**src/rtl/dmem_pkg.sv**
```systemverilog
// Shared types and constants for the data-memory arbiter slice.
package dmem_pkg;

   localparam int unsigned DMEM_ADDR_W = 16;
   localparam int unsigned DMEM_DATA_W = 16;
   localparam int unsigned DMEM_NPORTS = 2;

   typedef enum logic [1:0] {
      StIdle   = 2'd0,
      StAccess = 2'd1,
      StResp   = 2'd2
   } dmem_state_e;

   typedef struct packed {
      logic                   we;
      logic                   memc;
      logic [DMEM_ADDR_W-1:0] addr;
      logic [DMEM_DATA_W-1:0] wdata;
      logic                   id;
   } dmem_cmd_t;

   function automatic logic addr_oor(input logic [DMEM_ADDR_W-1:0] addr,
                                     input int unsigned mem_bytes);
      return {16'b0, addr} >= mem_bytes;
   endfunction

endpackage

```
**src/rtl/rr_arb2.sv**
```systemverilog
// Two-way round-robin picker: masked requests, pointer favours the last non-winner.
module rr_arb2
   import dmem_pkg::*;
(
   input  logic                   clk,
   input  logic                   rst,
   input  logic [DMEM_NPORTS-1:0] req_i,
   input  logic [DMEM_NPORTS-1:0] mask_i,
   input  logic                   take_i,
   output logic [DMEM_NPORTS-1:0] gnt_o,
   output logic                   valid_o
);

   logic                   ptr_q, ptr_d;
   logic [DMEM_NPORTS-1:0] eff_req;
   logic                   win_id;

   always_comb begin
      eff_req = req_i & ~mask_i;
      valid_o = |eff_req;
      win_id  = (eff_req == 2'b11) ? ptr_q : eff_req[1];
      gnt_o   = 2'b00;
      if (valid_o) begin
         gnt_o = win_id ? 2'b10 : 2'b01;
      end
      ptr_d = ptr_q;
      if (take_i && valid_o) begin
         ptr_d = ~win_id;
      end
   end

   always_ff @(posedge clk or posedge rst) begin
      if (rst) begin
         ptr_q <= 1'b0;
      end else begin
         ptr_q <= ptr_d;
      end
   end

endmodule

```
**src/rtl/dmem_arbiter.sv**
```systemverilog
// Serialises two requesters onto a single-port data memory with range checking.
module dmem_arbiter
   import dmem_pkg::*;
#(
   parameter int unsigned MEM_BYTES = 64
) (
   input  logic        clk,
   input  logic        rst,
   input  logic        p0_req_i,
   input  logic        p0_we_i,
   input  logic        p0_memc_i,
   input  logic [15:0] p0_addr_i,
   input  logic [15:0] p0_wdata_i,
   output logic        p0_ack_o,
   output logic [15:0] p0_rdata_o,
   output logic        p0_err_o,
   input  logic        p1_req_i,
   input  logic        p1_we_i,
   input  logic        p1_memc_i,
   input  logic [15:0] p1_addr_i,
   input  logic [15:0] p1_wdata_i,
   output logic        p1_ack_o,
   output logic [15:0] p1_rdata_o,
   output logic        p1_err_o,
   output logic        mem_wmem_o,
   output logic [15:0] mem_addr_o,
   output logic [15:0] mem_wdata_o,
   output logic        mem_memc_o,
   input  logic [15:0] mem_rdata_i,
   output logic        busy_o
);

   dmem_state_e            state_q;
   dmem_cmd_t              cmd_q, win_cmd;
   logic                   oor_q, win_oor;
   logic                   wmem_q;
   logic [DMEM_NPORTS-1:0] ack_q;
   logic                   err_q;
   logic                   rd_ok_q;

   logic [DMEM_NPORTS-1:0] arb_req, arb_mask, arb_gnt;
   logic                   arb_valid, arb_take, start;

   assign arb_req = {p1_req_i, p0_req_i};

   // The owner of the response cycle may not win the arbitration held in that cycle.
   always_comb begin
      arb_mask = 2'b00;
      if (state_q == StResp) begin
         arb_mask = cmd_q.id ? 2'b10 : 2'b01;
      end
      arb_take = (state_q == StIdle) || (state_q == StResp);
      start    = arb_take && arb_valid;
   end

   rr_arb2 u_arb (
      .clk     (clk),
      .rst     (rst),
      .req_i   (arb_req),
      .mask_i  (arb_mask),
      .take_i  (arb_take),
      .gnt_o   (arb_gnt),
      .valid_o (arb_valid)
   );

   always_comb begin
      unique case (arb_gnt)
         2'b10:   win_cmd = '{we: p1_we_i, memc: p1_memc_i, addr: p1_addr_i,
                              wdata: p1_wdata_i, id: 1'b1};
         default: win_cmd = '{we: p0_we_i, memc: p0_memc_i, addr: p0_addr_i,
                              wdata: p0_wdata_i, id: 1'b0};
      endcase
      win_oor = addr_oor(win_cmd.addr, MEM_BYTES);
   end

   always_ff @(posedge clk or posedge rst) begin
      if (rst) begin
         state_q <= StIdle;
         cmd_q   <= '0;
         oor_q   <= 1'b0;
         wmem_q  <= 1'b0;
         ack_q   <= '0;
         err_q   <= 1'b0;
         rd_ok_q <= 1'b0;
      end else begin
         wmem_q <= 1'b0;
         ack_q  <= '0;
         err_q  <= 1'b0;
         if (start) begin
            cmd_q  <= win_cmd;
            oor_q  <= win_oor;
            wmem_q <= win_cmd.we && !win_oor;
         end
         unique case (state_q)
            StIdle: begin
               if (start) state_q <= StAccess;
            end
            StAccess: begin
               ack_q   <= cmd_q.id ? 2'b10 : 2'b01;
               err_q   <= oor_q;
               rd_ok_q <= !cmd_q.we && !oor_q;
               state_q <= StResp;
            end
            StResp: begin
               state_q <= start ? StAccess : StIdle;
            end
            default: state_q <= StIdle;
         endcase
      end
   end

   // Read data comes straight from the memory's output register during the response cycle.
   always_comb begin
      p0_ack_o   = ack_q[0];
      p1_ack_o   = ack_q[1];
      p0_err_o   = ack_q[0] & err_q;
      p1_err_o   = ack_q[1] & err_q;
      p0_rdata_o = (ack_q[0] && rd_ok_q) ? mem_rdata_i : 16'h0000;
      p1_rdata_o = (ack_q[1] && rd_ok_q) ? mem_rdata_i : 16'h0000;
      mem_wmem_o  = wmem_q;
      mem_addr_o  = cmd_q.addr;
      mem_wdata_o = cmd_q.wdata;
      mem_memc_o  = cmd_q.memc;
      busy_o      = (state_q != StIdle);
   end

endmodule

```
**config.mk**
```make
export PLATFORM = ihp-sg13g2
export DESIGN_NAME = dmem_arbiter
export DESIGN_NICKNAME = d
export VERILOG_FILES = /design/src/rtl/dmem_pkg.sv /design/src/rtl/rr_arb2.sv /design/src/rtl/dmem_arbiter.sv
export SDC_FILE = /design/constraint.sdc
export NUM_CORES = 1
export LEC_CHECK = 0
export BUFFER_PORTS_ARGS = -buffer_cell sg13g2_buf_2
export CAP_MARGIN = 20
export CORE_MARGIN = 18
export CORE_UTILIZATION = 46
export CTS_CLUSTER_DIAMETER = 80
export DETAILED_ROUTE_END_ITERATION = 6
export GPL_TIMING_DRIVEN = 0
export PLACE_DENSITY = 0.9
export SYNTH_ARGS = -nofsm -noshare
export SYNTH_HDL_FRONTEND = slang
export SYNTH_SLANG_ARGS = --single-unit
```
**constraint.sdc**
```tcl
create_clock -name clk -period 1.3 [get_ports clk]
set_input_delay 0.13 -clock clk [delete_from_list [all_inputs] [get_ports clk]]
set_output_delay 0.13 -clock clk [all_outputs]
set_load 0.01 [all_outputs]
```
=== Word-level counts from Yosys, hierarchy flattened ===
Index checks and enable logic that the tools add are counted.
W data, S select, Z words.

* Bits in registers: 44
* Memory bits (writable): 0
* Latch bits: 0
* ROM bits: 0
* Word-level logic and storage cells: 49
* Memories kept: 0
* Input bits: 88
* Output and inout bits: 71

* Eq/ne operators: 5
* Shift operators: 0
* Reduce and logical (&&, ||, !) cells: 12
* Add/sub/neg operators: 0
* Order comparisons: 1
* Muxes and demuxes: 14
* Bitwise gates (word level): 5
* Multiply operators: 0
* Divide/modulo/power cells: 0

{| class="wikitable"
|+ Operator list
! cell !! count
|-
| $mux W35 || 1
|-
| $mux W16 || 2
|-
| $ge A16 B7 Y1 const B || 1
|-
| $mux W2 || 6
|-
| $eq A2 B2 Y1 const B || 3
|-
| $pmux W2 S3 || 1
|-
| $logic_and A1 B1 Y1 || 5
|-
| $mux W1 || 4
|-
| $logic_not A1 Y1 || 3
|-
| $and A1 B1 Y1 || 2
|-
| $and A2 B2 Y2 || 1
|-
| $eq A2 B1 Y1 const B || 1
|-
| $logic_not A2 Y1 || 1
|-
| $ne A2 B2 Y1 const B || 1
|-
| $not A2 Y2 || 1
|-
| $reduce_bool A2 Y1 || 1
|-
| $reduce_or A2 Y1 || 1
|-
| $logic_or A1 B1 Y1 || 1
|-
| $not A1 Y1 || 1
|}

=== Depth between registers and ports, before layout ===
Gate-level depths: netlist (run 1).

* Depth in word-level cells: 14
* Depth in mapped cells: 7
* Mapped depth without buffers: 5

=== Modules after synthesis ===
From an unflattened synthesis (run 1), not the netlist that was laid out.

* Cells, all modules: 233
* Area, all modules: 4617.6 um2

{| class="wikitable"
|+ By module, submodules not included
! module !! area an instance (um2) !! cells each !! seq. area each (um2) !! instances
|-
| dmem_arbiter || 4461.6 || 220 || 2106.5 || 1
|-
| rr_arb2 || 156.0 || 13 || 49.0 || 1
|}

=== Worst setup path before layout (run 1) ===
No wires, ideal clock.

* Path type: reg-to-reg
* Start: reg state_q[0]
* End: reg cmd_q (netlist bit mem_addr_o[10])
* Setup time: 122 ps
* Cell stages (with the launch flop): 8
* Buffers on the path: 2
* Period minus slack after synthesis: 1003 ps
* Data arrival time: 881 ps
* Setup slack: 297 ps
* Data required time: 1178 ps
* Cell sequence: dfrbpq_1 > inv_4 > a22oi_1 > o21ai_1 > buf_8 > buf_16 > mux2_1 > mux2_1

* Word-level cells in the longest chain between the ends: 10
* Elaborated cells between the ends (all ways): 14
* Classes of those cells: eq/ne (3); mux (5); bitwise (2); reduce/logical (4)

{| class="wikitable"
|+ Ends and longest elaborated chain
! element !! line !! RTL
|-
| from (decl) || dmem_arbiter.sv:33 || <nowiki>dmem_state_e state_q;</nowiki>
|-
| from (signal assigned) || dmem_arbiter.sv:78 || <nowiki>state_q <= StIdle;</nowiki>
|-
| from (signal assigned) || dmem_arbiter.sv:96 || <nowiki>if (start) state_q <= StAccess;</nowiki>
|-
| from (signal assigned) || dmem_arbiter.sv:102 || <nowiki>state_q <= StResp;</nowiki>
|-
| $eq A2 B2 Y1 || dmem_arbiter.sv:49, dmem_arbiter.sv:52 ||
|-
| $mux W2 || dmem_arbiter.sv:49 || <nowiki>if (state_q == StResp) begin</nowiki>
|-
| $not A2 Y2 || rr_arb2.sv:19 || <nowiki>eff_req = req_i & ~mask_i;</nowiki>
|-
| $and A2 B2 Y2 || rr_arb2.sv:19 ||
|-
| $eq A2 B2 Y1 || rr_arb2.sv:21 || <nowiki>win_id = (eff_req == 2'b11) ? ptr_q : eff_req[1];</nowiki>
|-
| $mux W1 || rr_arb2.sv:21 ||
|-
| $mux W2 || rr_arb2.sv:24 || <nowiki>gnt_o = win_id ? 2'b10 : 2'b01;</nowiki>
|-
| $mux W2 || rr_arb2.sv:23 || <nowiki>if (valid_o) begin</nowiki>
|-
| $eq A2 B2 Y1 || dmem_arbiter.sv:67 || <nowiki>unique case (arb_gnt)</nowiki>
|-
| $mux W35 || dmem_arbiter.sv:67 ||
|-
| to (signal assigned) || dmem_arbiter.sv:90 || <nowiki>cmd_q <= win_cmd;</nowiki>
|-
| to (decl) || dmem_arbiter.sv:34 || <nowiki>dmem_cmd_t cmd_q, win_cmd;</nowiki>
|}

Parallel ways exist; a longest one is shown, timed or not.
A chain may end at the register's enable or synchronous reset.

=== Worst setup path in the final report (run 1) ===
* Start: reg cmd_q[0] (netlist name)
* End: reg cmd_q (netlist bit mem_wdata_o[9])

* Word-level cells in the longest chain between the ends: 10
* Elaborated cells between the ends (all ways): 12
* Classes of those cells: eq/ne (2); mux (6); bitwise (2); reduce/logical (2)

{| class="wikitable"
|+ Ends and longest elaborated chain
! element !! line !! RTL
|-
| $mux W2 * || dmem_arbiter.sv:50 || <nowiki>arb_mask = cmd_q.id ? 2'b10 : 2'b01;</nowiki>
|-
| $mux W2 * || dmem_arbiter.sv:49 ||
|-
| $not A2 Y2 * || rr_arb2.sv:19 ||
|-
| $and A2 B2 Y2 * || rr_arb2.sv:19 ||
|-
| $eq A2 B2 Y1 || rr_arb2.sv:21 ||
|-
| $mux W1 || rr_arb2.sv:21 ||
|-
| $mux W2 || rr_arb2.sv:24 ||
|-
| $mux W2 || rr_arb2.sv:23 ||
|-
| $eq A2 B2 Y1 || dmem_arbiter.sv:67 ||
|-
| $mux W35 || dmem_arbiter.sv:67 ||
|}

Mark *: on every way between the ends. The rest lies on a longest branch, timed or not.

==> results of run 1 <==
cell type report:
| type | count | area (um2) | share of cell area (%) |
|---|---|---|---|
| Timing Repair Buffer | 177 | 1650 | 26.0 |
| Clock buffer | 9 | 131 | 2.07 |
| Sequential cell | 44 | 2160 | 34.1 |
| Clock inverter | 4 | 21.8 | 0.344 |
| Buffer | 43 | 452 | 7.14 |
| Inverter | 7 | 45.4 | 0.717 |
| Multi-Input combinational cell | 133 | 1870 | 29.6 |
Yosys cell counts (all sizes together):
cell type  count  area, um2
nand2b         2       18.1
and2          38        345
nor3           3       41.7
nor4           4       43.5
buf           44        457
mux2          71       1290
a22oi          1       10.8
o21ai          4       36.3
inv            7       45.4
nand3          2       18.1
nor2           5       36.3
a21oi          2       23.6
dfrbpq        44       2160
or2            1       9.07
stage by stage:
| stage | hold slack (ps) | cells | TNS (ps) |
|---|---|---|---|
| final | 187 | 417 | 0 |
| after global routing | 170 | 417 | 0 |
| after CTS | 176 | 416 | 0 |
| after detailed placement | 280 | 403 | -11420 |
| after global placement | 277 | 386 | -4880 |
| after floorplan | 266 | 228 | 0 |
where the power goes:
part	internal (W)	switching, W	total, W
clock	0.000264	0.000288	0.000551
combinational	0.00148	0.000876	0.00236
sequential	0.00269	0.000217	0.00291
total	0.00444	0.00138	0.00582
final timing paths:
path,from,to,slack (ps),depth (start not counted)
worst max-delay path,cmd_q[0],mem_wdata_o[9],80,8
worst min-delay path,p0_wdata_i[11],mem_wdata_o[11],190,3
worst max register to register,cmd_q[0],mem_wdata_o[9],80,8
worst min register to register,oor_q,err_q,290,1
max in group asynchronous,rst,mem_wdata_o[1],490,5
min in group asynchronous,rst,mem_wdata_o[14],250,3
flip-flops by register name (all words and copies together), names as in the netlist:
register     count
ack_q            2
err_q            1
mem_wdata_o     16
rd_ok_q          1
mem_wmem_o       1
state_q          2
mem_memc_o       1
oor_q            1
mem_addr_o      16
cmd_q            2
u_arb.ptr_q      1
metal layers:
layer	routed length (um)	vias to the layer above
Metal5	0	-
Metal4	100	0
Metal3	4900	22
Metal2	6140	965
Metal1	-	1151
kinds of logic after synthesis:
kind of cell	count (synthesis)	synth area share (%)
compound gates	7	1.56
buf+inv	51	11.1
flops	44	47.6
mux	71	28.4
simple gates	55	11.3
critical path, cell delays in order, from the launching register on:
cell	delay [ps]
sg13g2_dfrbpq_1	240
sg13g2_nor3_2	70
sg13g2_o21ai_1	140
sg13g2_buf_8	110
sg13g2_buf_8	100
sg13g2_buf_16	80
sg13g2_buf_8	80
sg13g2_mux2_1	160
sg13g2_mux2_1	120
what timing repair did:
item | in CTS | in global routing
setup buffers | 0 | 2
gates resized for setup | 11 | 9
endpoints found under the setup margin | 36 | 48
hold endpoints to repair | 0 | 0
pin swaps | 1 | 1
==> results.cfg, run 1 <==
[timing]
timing.max_slew.rel_slack_pct = 90.9
hold_viol = 0
clock.fmax_mhz = 821
timing_worst_slew_pin_value_ps = 229
layout_worst_path_cycle_share_pct = 93.7
timing.final.ws_setup_ps = 82.3
grt_setup_unrepaired = no
min_period_ps = 1220
clock-skew-final_ps = 6.44
fanout_violations = 0
slew_viol_final = 0
final-setup-viol-count = 0

[critical_path]
endpoint_kind = register
crit_type = reg2reg
worst-endpoint-required_ps = 1400
critical_path.max_fanout = 8
crit_path_dat_ps = 1320
worst_setup_path_start_kind = register

[route]
avgViaCountPerCell = 5.13
drt_pass1_iterations = 4
drc = 0
dr_total_vias = 2138
postRouteWirelength_um = 11100
detail_route.wl_per_cell_um = 26.7
route.antenna.remaining_nets = 0
detail_route.iter0.violations = 102

[cts]
clock-root-buffer = sg13g2_buf_4
tritoncts_num_sinks = 44
clk_buf_depth = 2
cts_tree = built
cts.htree.levels = 3
clkTransAtPathRegs_ps = 50
cts-buffers-inserted = 9
holdBufCountCts = 0
clock_latency_at_the_later_pin_of_the_worst_skew_pair_ps = 220

[hold_path]
hold_path.class = in2reg

[global_routing]
grtUsagemetal4_pct = 0
first_global_vias = 2283
initial_antenna_violation_count = 0
pin_count_of_the_biggest_net_entering_global_routing = 9
grt_use_total_pct = 8.08
first_pass_grt_wire_length_um = 16200
grt_overflow_total = 0
gr-usage-metal2_pct = 21.3
globalRoutemetal3Util_pct = 12.1
busiest_layer = Metal2

[layout]
num-fill-cells = 474
syn_to_final_growth_pct = 39.7
postLayoutCoreUtil_pct = 65.1
layout_commonest_cell = sg13g2_buf_2
final_area_um2 = 6330
layout-drive-gt1-share_pct = 46.0
antenna_cells_inserted = 0
finalNetCount = 503
layout.cells.most_common_list = 168 x sg13g2_buf_2, 71 x sg13g2_mux2_1, 44 x sg13g2_buf_1

[run]
max_cap_violations = 0

[placed_design]
place_area_um2 = 6090
i_o_buffers = 158
finalWeightedCongestion = 0.569
detailedPlace.worstSlack_ps = -460
dp.final_hpwl_um = 9470

[pwr]
totalPowerFinal_w = 0.00582
ir_drop_mv = 8.82
power.leakage_nw = 263
p_per_area_nw_per_um2 = 920

[floorplan]
num_tap_cells = 0
num_rows = 26
area_enclosed_by_the_die_boundary_um2 = 18300
floorplan.die.height_um = 135
start_util_pct = 46.6
io-pin-count = 159
core_region_area_um2 = 9720
chipWidth_um = 135

[synth]
share_of_synthesized_area_occupied_by_flip_flops_and_latches_pct = 47.6
synth.distinct_cells = 21
synth.cell_area_um2 = 4530
ys_ff_latch = 44
avgSynthCellArea_um2 = 19.9
synth.net_count = 316
synthesis.yosys.warnings = 1
post_synth_inst_count = 228

[status]
outcome = complete, no violations
Power figures use the tool's default switching activity.
==> inputs of run 2 (changes only) <==
--- a/config.mk
+++ b/config.mk
@@ -8,5 +8,5 @@
 export BUFFER_PORTS_ARGS = -buffer_cell sg13g2_buf_2
 export CAP_MARGIN = 20
-export CORE_MARGIN = 18
+export CORE_MARGIN = 20
 export CORE_UTILIZATION = 46
 export CTS_CLUSTER_DIAMETER = 80
@@ -14,4 +14,5 @@
 export GPL_TIMING_DRIVEN = 0
 export PLACE_DENSITY = 0.9
+export RECOVER_POWER = 50
 export SYNTH_ARGS = -nofsm -noshare
 export SYNTH_HDL_FRONTEND = slang
==> constraint.sdc (replaced) <==
create_clock -name clk -period 1.3 [get_ports clk]
set_input_delay 0.195 -clock clk [delete_from_list [all_inputs] [get_ports clk]]
set_output_delay 0.195 -clock clk [all_outputs]
set_load 0.01 [all_outputs]
==> run 2 against run 1 <==
Against the previous run: non-clock buffer count decreased by 1; register-to-register slack about the same; critical path depth increased by 1; first-iteration DRC count decreased by 24%; flip-flop and latch count unchanged; global-route usage decreased by 0.20 points; sequential power about the same; combinational power decreased by 5%; maximum frequency increased by 0.31%; hold slack improved by 65 ps; critical path type unchanged; largest cell class unchanged; highest routed layer unchanged.
==> results.cfg, run 2 (synthesis results as in run 1) <==
[status]
outcome = complete, no violations

[pwr]
power.net_switching_w = 0.00138
ir_drop_mv = 8.79
p_per_area_nw_per_um2 = 914
power.leakage_nw = 240
power.sequential.fraction_pct = 51.1
clockPowerShare_pct = 9.6
p_int_w = 0.00433
swShare_pct = 24.2
share_comb_of_total_power_pct = 39.3
totalPowerFinal_w = 0.00571

[route]
dr_total_vias = 2135
detail_route.iter0.violations = 78
drc = 0
drt_pass1_iterations = 4
postRouteWirelength_um = 11500
avgViaCountPerCell = 5.13
route.antenna.remaining_nets = 0
detail_route.wl_per_cell_um = 27.6

[floorplan]
floorplan.die.height_um = 139
start_util_pct = 48.5
area_enclosed_by_the_die_boundary_um2 = 19400
num_rows = 25
chipWidth_um = 139
core_region_area_um2 = 9340
num_tap_cells = 0
io-pin-count = 159

[layout]
antenna_cells_inserted = 0
postLayoutCoreUtil_pct = 66.8
layout.cells.most_common_list = 125 x sg13g2_buf_2, 86 x sg13g2_buf_1, 71 x sg13g2_mux2_1
final_area_um2 = 6240
syn_to_final_growth_pct = 37.9
layout_commonest_cell = sg13g2_buf_2
finalNetCount = 502
layout-drive-gt1-share_pct = 36.3
final_cells = 416

[critical_path]
critical_path.endpoint = mem_addr_o[15]
rr_startpoint = state_q[0]
critical_path.max_fanout = 8
regToRegSetupSlack_ps = 90
worst-endpoint-required_ps = 1400
crit_path_start = state_q[0]
worst_setup_path_start_kind = register
worstReg2RegEnd = mem_addr_o[15]
endpoint_kind = register
r2r.worst_path.cells = 9
crit_type = reg2reg
crit_path_dat_ps = 1320

[placed_design]
finalWeightedCongestion = 0.631
place_area_um2 = 6090
i_o_buffers = 158
dp.cells = 403
dp.final_hpwl_um = 9910
detailedPlace.worstSlack_ps = -501

[timing]
timing.final.ws_setup_ps = 86.1
clock.fmax_mhz = 824
clock-skew-final_ps = 1.98
fanout_violations = 0
layout_worst_path_cycle_share_pct = 93.4
slew_viol_final = 0
min_period_ps = 1210
timing.max_slew.rel_slack_pct = 90.7
timing_worst_slew_pin_value_ps = 234
grt_setup_unrepaired = no
final-setup-viol-count = 0
hold_viol = 0

[global_routing]
grt_overflow_total = 0
gr-usage-metal2_pct = 19.8
first_pass_grt_wire_length_um = 16500
initial_antenna_violation_count = 0
busiest_layer = Metal2
first_global_vias = 2198
grt_use_total_pct = 7.88
grtUsagemetal4_pct = 0.0481
globalRoutemetal3Util_pct = 12.6
pin_count_of_the_biggest_net_entering_global_routing = 9

[cts]
cts-buffers-inserted = 9
tritoncts_num_sinks = 44
holdBufCountCts = 0
clock-root-buffer = sg13g2_buf_4
clkTransAtPathRegs_ps = 40
cts_tree = built
cts.htree.levels = 3
clock_latency_at_the_later_pin_of_the_worst_skew_pair_ps = 220
clk_buf_depth = 2

[hold_path]
hold_path.class = in2reg

[run]
max_cap_violations = 0
-- run 2: cell count changes in the layout (fill, tap and decap cells not counted), sizes merged --
cell	change
buf	-1
-- run 2: what timing repair did --
item / in CTS / in global routing
pin swaps: 1 / 1
setup endpoints to repair: 52 / 38
resized for setup: 14 / 4
setup buffers: 0 / 2
-- run 2: critical path, cell delays in order, from the launching register on --
cell             delay (ps)
sg13g2_dfrbpq_2         210
sg13g2_inv_4             40
sg13g2_a22oi_1           60
sg13g2_o21ai_1          140
sg13g2_buf_8            110
sg13g2_buf_8            100
sg13g2_buf_16            80
sg13g2_buf_8             80
sg13g2_mux2_1           170
sg13g2_mux2_1           110
-- run 2: how the worst min path moves through the flow --
stage | startpoint | to | depth (start not counted)
floorplan | oor_q | err_q | 1
global placement | oor_q | err_q | 1
detailed placement | oor_q | err_q | 1
CTS | p0_wdata_i[12] | mem_wdata_o[12] | 3
global route | p0_wdata_i[12] | mem_wdata_o[12] | 3
finish | p0_wdata_i[12] | mem_wdata_o[12] | 3
-- run 2: area by class of cell --
| type | count | area [um2] |
|---|---|---|
| Clock buffer | 9 | 131 |
| Sequential cell | 44 | 2160 |
| Inverter | 7 | 45.4 |
| Multi-Input combinational cell | 133 | 1870 |
| Fill cell | 462 | 3100 |
| Buffer | 42 | 441 |
| Clock inverter | 4 | 21.8 |
| Timing Repair Buffer | 177 | 1570 |
-- run 2: power by group through the flow --
stage | sequential (W) | combinational [W] | clock [W]
after CTS | 0.00293 | 0.00236 | 0.000564
after global placement | 0.00292 | 0.00219 | 0
after global routing | 0.00297 | 0.00243 | 0.000612
after detailed placement | 0.00293 | 0.00233 | 0
after floorplan | 0.00286 | 0.00153 | 0
final | 0.00292 | 0.00225 | 0.000546
-- run 2: through the flow --
step | hold slack [ps] | TNS (ps)
6_report | 251 | 0
5_1_grt | 233 | 0
4_1_cts | 241 | 0
3_5_place_dp | 282 | -12400
3_3_place_gp | 278 | -7810
2_1_floorplan | 266 | 0
-- run 2: per-layer routing --
metal	vias up	part of all wire (%)	wire (um)
Metal1	1148	-	-
Metal2	961	53	6020
Metal3	26	46	5320
Metal4	0	1.1	122
Metal5	-	0	0
==> inputs of run 3 (changes only) <==
- clock period: 1.3 -> 1.2 ns (I/O delays scaled with it)
==> run 3 against run 2 <==
Against the previous run: cell area increased by 4.1%; register-to-register slack worse by 50 ps; first-iteration DRC count is 13% lower; flip-flop and latch count did not move; global-route usage hardly changed; sequential share of layout area decreased by 1.4 points; hold slack lost 18 ps; combinational power grew 21%; clock skew rose by 0.84 ps; routed wire length rose by 2.4%; clock power increased by 8.4%; count of clock-buffer cells in the layout stayed put.
==> results.cfg, run 3 (synthesis results as in run 1) <==
[status]
outcome = complete, no violations

[layout]
layout.cells.most_common_list = 168 x sg13g2_buf_2, 71 x sg13g2_mux2_1, 53 x sg13g2_buf_1
syn_to_final_growth_pct = 43.5
finalNetCount = 513
final_area_um2 = 6500
postLayoutCoreUtil_pct = 69.5
layout-drive-gt1-share_pct = 45.9
layout_commonest_cell = sg13g2_buf_2
antenna_cells_inserted = 0

[timing]
min_period_ps = 1160
slew_viol_final = 0
grt_setup_unrepaired = yes
clock.fmax_mhz = 861
fanout_violations = 0
fin_setup_tns_ps = 0
timing_worst_slew_pin_value_ps = 236
final-setup-viol-count = 0
layout_worst_path_cycle_share_pct = 96.8
clock-skew-final_ps = 2.82
timing.max_slew.rel_slack_pct = 90.6
hold_viol = 0
hold_slack_ps = 234

[pwr]
ir_drop_mv = 11.0
totalPowerFinal_w = 0.00648
p_per_area_nw_per_um2 = 998
power.leakage_nw = 233

[placed_design]
i_o_buffers = 158
finalWeightedCongestion = 0.631
place_area_um2 = 6090
dp.final_hpwl_um = 9910

[route]
drt_pass1_iterations = 4
drc = 0
detail_route.wl_per_cell_um = 27.5
postRouteWirelength_um = 11700
detail_route.iter0.violations = 68
route.antenna.remaining_nets = 0
dr_total_vias = 2161
avgViaCountPerCell = 5.06

[critical_path]
crit_type = reg2reg
crit_path_dat_ps = 1270
worst_setup_path_start_kind = register
endpoint_kind = register
worst-endpoint-required_ps = 1310
critical_path.max_fanout = 8

[floorplan]
start_util_pct = 48.5
num_tap_cells = 0
floorplan.die.height_um = 139
core_region_area_um2 = 9340
num_rows = 25
io-pin-count = 159
area_enclosed_by_the_die_boundary_um2 = 19400
chipWidth_um = 139

[global_routing]
first_pass_grt_wire_length_um = 16600
initial_antenna_violation_count = 0
grt_use_total_pct = 7.91
grt_overflow_total = 0
pin_count_of_the_biggest_net_entering_global_routing = 9
first_global_vias = 2205

[cts]
tritoncts_num_sinks = 44
cts_tree = built
clkTransAtPathRegs_ps = 40
clock_latency_at_the_later_pin_of_the_worst_skew_pair_ps = 220
cts-buffers-inserted = 9
clk_buf_depth = 2
cts.htree.levels = 3
clock-root-buffer = sg13g2_buf_4

[hold_path]
hold_path.class = in2reg

[run]
max_cap_violations = 0
-- run 3: critical path, stage by stage (launching register included) --
cell	delay [ps]
sg13g2_dfrbpq_2	210
sg13g2_inv_4	30
sg13g2_a22oi_1	60
sg13g2_o21ai_1	140
sg13g2_buf_8	120
sg13g2_buf_16	80
sg13g2_buf_16	70
sg13g2_buf_16	70
sg13g2_mux2_1	160
sg13g2_mux2_1	110
-- run 3: per-stage QoR --
step | setup slack (ps) | std cells
final | 38.0 | 427
after detailed placement | -586 | 403
after CTS | 4.92 | 415
after global routing | -47.8 | 427
after floorplan | 44.4 | 228
after global placement | -270 | 386
-- run 3: timing repair --
action                     CTS  global route
setup endpoints to repair   52            42
pin swaps                    2             4
setup buffers                1            12
hold buffers                 0             0
resized for setup           23             6
-- run 3: area by class of cell --
class	count	area (um2)
Buffer	42	445
Clock buffer	9	131
Multi-Input combinational cell	133	1870
Clock inverter	4	21.8
Inverter	7	45.4
Timing Repair Buffer	188	1820
Fill cell	431	2850
Sequential cell	44	2160
-- run 3: final timing paths --
path / startpoint / end / slack, ps / cells past startpoint
worst max-delay path: state_q[0] / mem_addr_o[15] / 40 / 9
worst min-delay path: p0_wdata_i[12] / mem_wdata_o[12] / 230 / 3
worst max register to register: state_q[0] / mem_addr_o[15] / 40 / 9
worst min register to register: oor_q / err_q / 290 / 1
max in group asynchronous: rst / u_arb.ptr_q / 340 / 5
min in group asynchronous: rst / mem_addr_o[6] / 300 / 3
-- run 3: per-layer routing --
metal | global-route usage, % | wire, um
Metal4 | 0 | 90
Metal3 | 12.6 | 5370
Metal2 | 19.9 | 6290
Metal5 | 0 | 0
-- run 3: power breakdown --
part	internal, W	switching, W
clock	0.000285	0.000307
sequential	0.00292	0.000244
combinational	0.00172	0.00100
total	0.00493	0.00155
